File: src/rtl/mem_responder.sv
// Single-port word memory behind a req/ack handshake with a programmable
// number of wait states before each one-cycle response.
module mem_responder #(
   parameter int DATA_WIDTH  = 16,
   parameter int ADDR_WIDTH  = 16,
   parameter int DEPTH       = 256,
   parameter int WAIT_STATES = 1
) (
   input  logic                  clk,
   input  logic                  rst,
   input  logic                  req,
   input  logic                  we,
   input  logic [ADDR_WIDTH-1:0] addr,
   input  logic [DATA_WIDTH-1:0] wdata,
   output logic                  ack,
   output logic [DATA_WIDTH-1:0] rdata,
   output logic                  err,
   output logic                  busy
);

   localparam int IDX_W = (DEPTH > 1) ? $clog2(DEPTH) : 1;
   localparam int WS_M1 = (WAIT_STATES > 0) ? WAIT_STATES - 1 : 0;
   localparam logic [3:0] CNT_LOAD = 4'(WS_M1);
   // One extra bit so that DEPTH == 2**ADDR_WIDTH still compares correctly.
   localparam logic [ADDR_WIDTH:0] DEPTH_A = (ADDR_WIDTH + 1)'(DEPTH);

   typedef enum logic [1:0] {IDLE, WAIT, RESP} state_t;

   state_t                  state;
   state_t                  state_nxt;
   logic [3:0]              cnt;
   logic                    we_q;
   logic [ADDR_WIDTH-1:0]   addr_q;
   logic [DATA_WIDTH-1:0]   wdata_q;
   logic [DATA_WIDTH-1:0]   mem [DEPTH];

   logic                    accept;
   logic                    resp_entry;
   logic                    acc_we;
   logic [ADDR_WIDTH-1:0]   acc_addr;
   logic [DATA_WIDTH-1:0]   acc_wdata;
   logic                    in_range;
   logic [IDX_W-1:0]        idx;

   assign busy   = (state != IDLE);
   assign accept = (state == IDLE) && req;

   // With zero wait states RESP is entered on the accept edge itself, before
   // the capture registers hold the request, so the access uses live inputs.
   assign acc_we    = (state == IDLE) ? we    : we_q;
   assign acc_addr  = (state == IDLE) ? addr  : addr_q;
   assign acc_wdata = (state == IDLE) ? wdata : wdata_q;
   assign in_range  = ({1'b0, acc_addr} < DEPTH_A);
   assign idx       = acc_addr[IDX_W-1:0];

   // Next-state logic: IDLE -> WAIT/RESP on req, WAIT counts down, RESP lasts one cycle
   always_comb begin
      state_nxt = state;
      case (state)
         IDLE:    if (req) state_nxt = (WAIT_STATES == 0) ? RESP : WAIT;
         WAIT:    if (cnt == 4'd0) state_nxt = RESP;
         RESP:    state_nxt = IDLE;
         default: state_nxt = IDLE;
      endcase
   end

   assign resp_entry = (state_nxt == RESP) && (state != RESP);

   // State register; reset wins over any simultaneous request
   always_ff @(posedge clk) begin
      if (rst) state <= IDLE;
      else     state <= state_nxt;
   end

   // Wait counter: loaded on accept, decremented while waiting
   always_ff @(posedge clk) begin
      if (rst)                             cnt <= 4'd0;
      else if (accept)                     cnt <= CNT_LOAD;
      else if (state == WAIT && cnt != 0)  cnt <= cnt - 4'd1;
   end

   // Request capture; held unchanged for the rest of the transfer
   always_ff @(posedge clk) begin
      if (accept) begin
         we_q    <= we;
         addr_q  <= addr;
         wdata_q <= wdata;
      end
   end

   // Storage write at the RESP-entry edge for in-range writes only
   always_ff @(posedge clk) begin
      if (!rst && resp_entry && acc_we && in_range) mem[idx] <= acc_wdata;
   end

   // Registered response: outputs are non-zero only during the RESP cycle
   always_ff @(posedge clk) begin
      if (rst) begin
         ack   <= 1'b0;
         err   <= 1'b0;
         rdata <= '0;
      end else if (resp_entry) begin
         ack   <= 1'b1;
         err   <= !in_range;
         rdata <= (!acc_we && in_range) ? mem[idx] : '0;
      end else begin
         ack   <= 1'b0;
         err   <= 1'b0;
         rdata <= '0;
      end
   end

endmodule

File: config.mk
export PLATFORM = ihp-sg13g2
export DESIGN_NAME = mem_responder
export DESIGN_NICKNAME = d
export VERILOG_FILES = /design/src/rtl/mem_responder.sv
export SDC_FILE = /design/constraint.sdc
export NUM_CORES = 2
export LEC_CHECK = 0
export BUFFER_PORTS_ARGS = -buffer_cell sg13g2_buf_2
export CAP_MARGIN = 20
export CORE_UTILIZATION = 38
export DETAILED_ROUTE_END_ITERATION = 10
export MAX_ROUTING_LAYER = Metal4
export PLACE_DENSITY = 0.54
export SYNTH_ARGS = -nofsm -noshare
export SYNTH_HDL_FRONTEND = slang
export SYNTH_SLANG_ARGS = --single-unit
File: constraint.sdc
create_clock -name clk -period 1.75 [get_ports clk]
set_input_delay 0.2625 -clock clk [delete_from_list [all_inputs] [get_ports clk]]
set_output_delay 0.2625 -clock clk [all_outputs]
set_load 0.005 [all_outputs]
After elaboration in Yosys (flattened, before gate mapping)
Memory sizes are Yosys's and may differ from the RTL's. A register that Yosys moved wholly into a read port is not among the register bits. Index checks and enable logic that the tools add are counted.

Output and inout port bits: 19. Input port bits: 36. Word-level logic and storage cells: 41. Memories kept: 1. RAM bits: 4096. Register bits: 41.

Eq/ne operators: 3. Reductions and logical operators: 17. Add/sub/neg operators: 1. $lt $le $gt $ge: 1. Bitwise gates (word level): 2. Multiplexer cells: 9.

Memory list: mem (depth 256, width 16, rd ports 1, clocked after Yosys merged registers in 1, write ports 1, line 35) `logic [DATA_WIDTH-1:0] mem [DEPTH];`.

Operators with widths (count): $mux W16 (2); $lt A16 B9 Y1 const B (1); $logic_and A1 B1 Y1 (7); $logic_not A4 Y1 (1); $mux W1 (4); $mux W2 (2); $pmux W2 S2 (1); $reduce_bool A4 Y1 (1); $reduce_or A2 Y1 (2); $sub A4 B1 Y4 const B (1); $logic_not A1 Y1 (3); $reduce_or A3 Y1 (1); $eq A2 B1 Y1 const B (1); $eq A2 B2 Y1 const B (1); $logic_not A2 Y1 (1); $ne A2 B2 Y1 const B (1); $not A1 Y1 (2); $reduce_bool A2 Y1 (1).

Logic depth before layout (Yosys ltp)
Word-level depth: 10. Depth in mapped cells: 18. Depth with buffers taken out: 10.

Worst setup path before layout
Ideal clock, no wire load.

Path kind: reg2reg. Start: register state[1]. End: register rdata[11], read port of mem. Clock period less this slack: 1.842 ns. Cell stages (with the launch flop): 18. Path buffers: 7. Data required time: 1.625 ns. Setup slack: -0.092 ns. Setup time: 0.125 ns. Data arrival time: 1.716 ns. Cells stage by stage: dfrbpq_1 > buf_8 > nor2_2 > buf_8 > inv_16 > buf_16 > mux2_1 > buf_8 > buf_16 > buf_16 > buf_16 > a22oi_1 > a21oi_1 > nor4_1 > nor2_1 > or4_1 > nor4_2 > a21oi_2.

Longest elaborated chain between the ends: 6. Elaborated cells on any way between the ends: 16. Those cells by class: order compare: 1; eq/ne: 3; mux: 5; bitwise: 2; reduce/logical: 5.

Ends and longest elaborated chain: from (decl) (line 29) `state_t state;`; from (signal assigned) (line 72) `else state <= state_nxt;`; $logic_not A2 Y1 (tied with other cells) (line 50, 51, 59); $mux W16 (tied with other cells) (line 51) `assign acc_addr = (state == IDLE) ? addr : addr_q;`; $lt A16 B9 Y1 (tied with other cells) (line 53) `assign in_range = ({1'b0, acc_addr} < DEPTH_A);`; $logic_and A1 B1 Y1, on equally long branches (line 105, 67); $not A1 Y1 (no source line); $reduce_or A3 Y1 (no source line); to (decl) (line 16) `output logic [DATA_WIDTH-1:0] rdata,`.

Several ways; a longest one is shown, not always the timed one. A chain may end at the register's enable or synchronous reset.

Worst setup path after layout
Start: register state[0]. End: register rdata[13], read port of mem.

Same word-level chain as after synthesis.

==> metrics.log <==
[metrics] post-synth design cell area: 360000 um2
[metrics] multiplexer fraction of the synthesized cell area: 0.192%
[metrics] dominant combinational cell family by area after synthesis: compound AO/OA/AOI/OAI gates
[metrics] peak clock frequency supported by timing: 348 MHz
[metrics] share of the synthesized area in compound gates (AO/OA/AOI/OAI): 19.4%
[metrics] Worst Tran Pin Value: 536 ps
[metrics] final antenna-violating net count: 0
[metrics] number of tap instances: 0
[metrics] routability congestion estimate: 0.596
[metrics] DRT Pass-1 Iters: 6
[metrics] maximum number of pins on one net before global-route repair: 17
[metrics] Max Fanout on Critical Path: 8
[metrics] final worst slack: -1130 ps
[metrics] DIE HEIGHT: 1.01 mm
[metrics] Main synth FF type: sg13g2_dfrbpq_1
[metrics] RSZ-0062 raised after global routing: yes
[metrics] number of maximum-capacitance violations: 0
[metrics] maximum single-stage delay on the critical path: 430 ps
[metrics] leftover overflow at the end of global routing: 0
[metrics] leading cell types by total area after synthesis: sg13g2_dfrbpq_1 57%, sg13g2_o21ai_1 10%, sg13g2_nand2_1 8.5%
[metrics] IR Drop Worst-Case VDD: 32.5 mV
[metrics] xor/xnor share of the synthesized area: 0%
[metrics] vias post-DR: 157373
[metrics] average routed wire per standard cell: 34.4 um
[metrics] number of buffer cells added on primary ports: 54
[metrics] most frequent cell after synthesis: sg13g2_nand2_1
[metrics] worst hold path type: flop to flop
[metrics] cell repeated most along the worst path: sg13g2_buf_8
[metrics] Max clock buf depth: 5
[metrics] clock buffer count from CTS: 716
[metrics] WS Path Type: flop to flop
[metrics] tightest hold margin: 278 ps
[metrics] required time worst endpoint: 2210 ps
[metrics] total leakage power: 34200 nW
[metrics] cell count after synthesis: 18717
[metrics] final clock period utilization by the worst path: 164%
[metrics] power per cell area: 524 nW/um2
[metrics] shortest clock period the worst path allows after layout: 2880 ps
[metrics] Num Clock Sinks: 4152
[metrics] diode count: 0
[metrics] type of destination of the critical path: flop
[metrics] clock skew after layout: 39.2 ps
[metrics] count of boundary I/O pins: 55
[metrics] Post-route DRC: 0
[metrics] Placeable Area: 945000 um2
[metrics] clock slew at reported path FFs: 30 ps
[metrics] cell type with the highest aggregate area in the netlist: sg13g2_dfrbpq_1
[metrics] final slew viol count: 0
[metrics] sequential area share after synthesis: 56.5%
[metrics] die area: 1020000 um2
[metrics] std cell rows: 257
[metrics] total detailed-routing wirelength: 900 mm
[metrics] global-route wire length before repair: 1280 mm
[metrics] starting density of the core: 38.1%
[metrics] data arrival time of the critical path: 3330 ps
[metrics] via count of the first global-routing pass: 159465
[metrics] Total GRT Usage: 15.1%
[metrics] area added between synthesis and finish: 25.5%
[metrics] buffer cell driving the clock tree root: sg13g2_buf_16
[metrics] post-synthesis area per instance: 19.2 um2
[metrics] initial antenna violation count: 17
[metrics] startpoint types: flop
[metrics] detailed-route vias per instance: 6.02
[metrics] cell with the biggest individual delay on the critical path: sg13g2_nor4_2
[metrics] max-fanout violation count: 4
[metrics] Max-Slew Margin vs Limit: 78.6%
[metrics] DRC violation total after the first TritonRoute iteration: 9172
[metrics] CTS tree: built
[metrics] # nets final: 26153
[metrics] run status: finished, violations left
[metrics] # setup viols final: 4113
[metrics] Unique masters post-synth: 37
[metrics] width of the die: 1.01 mm
[metrics] final hold vios: 0
[metrics] CTS H-tree depth: 7
[metrics] warning count from the yosys run: 1
[metrics] ratio of cells with drive above 1 in the final layout: 17.4%
[metrics] most used standard cells in the synthesized netlist: 4208 x sg13g2_nand2_1, 4152 x sg13g2_dfrbpq_1, 4121 x sg13g2_o21ai_1
[metrics] portion of synthesized cell area occupied by the leading cell type: 56.5%
[metrics] Clock Latency Late Sink: 610 ps
[metrics] area share of and/or/nand/nor cells after synthesis: 11.0%
[metrics] DP HPWL: 706 mm
[metrics] fill cell instance count of the final layout: 53608
[metrics] total design power: 237 mW
[metrics] list of cells traversed by the critical path: nor2_2, buf_8, inv_16, mux2_1, buf_8, buf_4, buf_8, buf_2, a22oi_1, a21oi_2, nor4_2, buf_2, nand2b_2, o21ai_1, nor4_2, buf_8, a21oi_2
[metrics] flip-flop and latch count after synthesis: 4152
[metrics] failing checks: fanout limit, setup timing
[worst paths after layout]
| path | slack, ps | depth (start not counted) | startpoint | to |
|---|---|---|---|---|
| worst max-delay path | -1130 | 17 | state[0] | rdata[13] |
| worst min-delay path | 280 | 2 | mem[143][1] | mem[143][1] |
| worst max register to register | -1130 | 17 | state[0] | rdata[13] |
| worst min register to register | 280 | 2 | mem[143][1] | mem[143][1] |
[metrics by stage]
step	setup TNS (ps)	utilization, %	area, um2	worst slack [ps]	cells
2_1_floorplan	-790	-	391000	-89.3	22868
3_3_place_gp	-2474490	43.7	413000	-1750	25245
3_5_place_dp	-2597650	43.7	413000	-1750	25260
4_1_cts	-2447670	47.5	449000	-1290	26084
5_1_grt	-2902210	47.8	452000	-1400	26122
6_report	-1803180	47.8	452000	-1130	26122
[power breakdown]
group	switching, mW	internal, mW
sequential	0.0568	129
combinational	10.3	6.66
clock	30.7	60.1
total	41.1	196
[state kept, by name, indices dropped and copies added, names as in the netlist]
signal,count
mem,4096
addr_q,16
rdata,16
wdata_q,16
cnt,4
state,2
err,1
we_q,1
[worst max-delay path, delay by kind of cell (launching register included)]
family | cells | cell delay (ps)
multiplexers | 1 | 140
flip-flops | 1 | 200
buffers and inverters | 8 | 980
AO/OA/AOI/OAI | 4 | 400
AND/OR/NAND/NOR | 4 | 970
[metal layers]
layer | wire length (um) | vias to the layer above | global-route usage [%]
Metal1 | - | 79714 | -
Metal2 | 445000 | 74069 | 25.3
Metal3 | 421000 | 3590 | 18.9
Metal4 | 34000 | 0 | 0.284
Metal5 | 0 | - | -
[repair_timing]
action                                  in CTS  in global routing
hold buffers                                77                  0
setup buffers                               29                 48
gates resized for setup                    177                319
endpoints found under the setup margin    4116               4116
endpoints found under the hold margin      124                  0
pin swaps                                   73                199
[logic make-up (layout without fill, tap and decap cells)]
kind of cell | Yosys count | count (layout)
DFF | 4152 | 4152
other | 1 | 4152
and+or+nand+nor | 5002 | 5002
buffers and inverters | 2251 | 5505
muxes | 38 | 38
AOI/OAI and AO/OA | 7273 | 7273
[layout make-up]
class / count / area, um2 / share of cell area (%)
clock buffer: 723 / 32800 / 7.26
timing repair buffer: 4777 / 74000 / 16.4
tie: 4152 / 30100 / 6.67
inverter: 5 / 56.2 / 0.0124
sequential: 4152 / 203000 / 45.0
multi-input combinational: 12313 / 111000 / 24.7
[placed cells by master, fill, tap and decap left out, types with 6 or more instances in the layout]
master | synthesis | routed
sg13g2_and2_1 | 30 | 29
sg13g2_or4_1 | 71 | 69
sg13g2_dfrbpq_1 | 4152 | 4150
sg13g2_a22oi_1 | 2077 | 2077
sg13g2_buf_4 | 464 | 861
sg13g2_nor4_1 | 161 | 90
sg13g2_buf_2 | 137 | 905
sg13g2_buf_8 | 763 | 1323
sg13g2_mux2_1 | 38 | 36
sg13g2_tiehi | 1 | 4152
sg13g2_nand2_1 | 4208 | 4180
sg13g2_o21ai_1 | 4121 | 4121
sg13g2_nand3_1 | 8 | 8
sg13g2_a21oi_2 | 1 | 100
sg13g2_or2_1 | 14 | 13
sg13g2_nor4_2 | 77 | 148
sg13g2_nor2_2 | 11 | 37
sg13g2_nand4_1 | 7 | 7
sg13g2_nand2b_1 | 15 | 11
sg13g2_buf_16 | 374 | 963
sg13g2_dlygate4sd3_1 | 0 | 77
sg13g2_buf_1 | 508 | 1371
sg13g2_nor2b_1 | 10 | 10
sg13g2_nor3_1 | 6 | 6
sg13g2_a21oi_1 | 1063 | 964
sg13g2_nand3b_1 | 7 | 7
sg13g2_nor2_1 | 199 | 173
sg13g2_nand2_2 | 167 | 195
No activity file was read; power rests on OpenSTA's default activity.
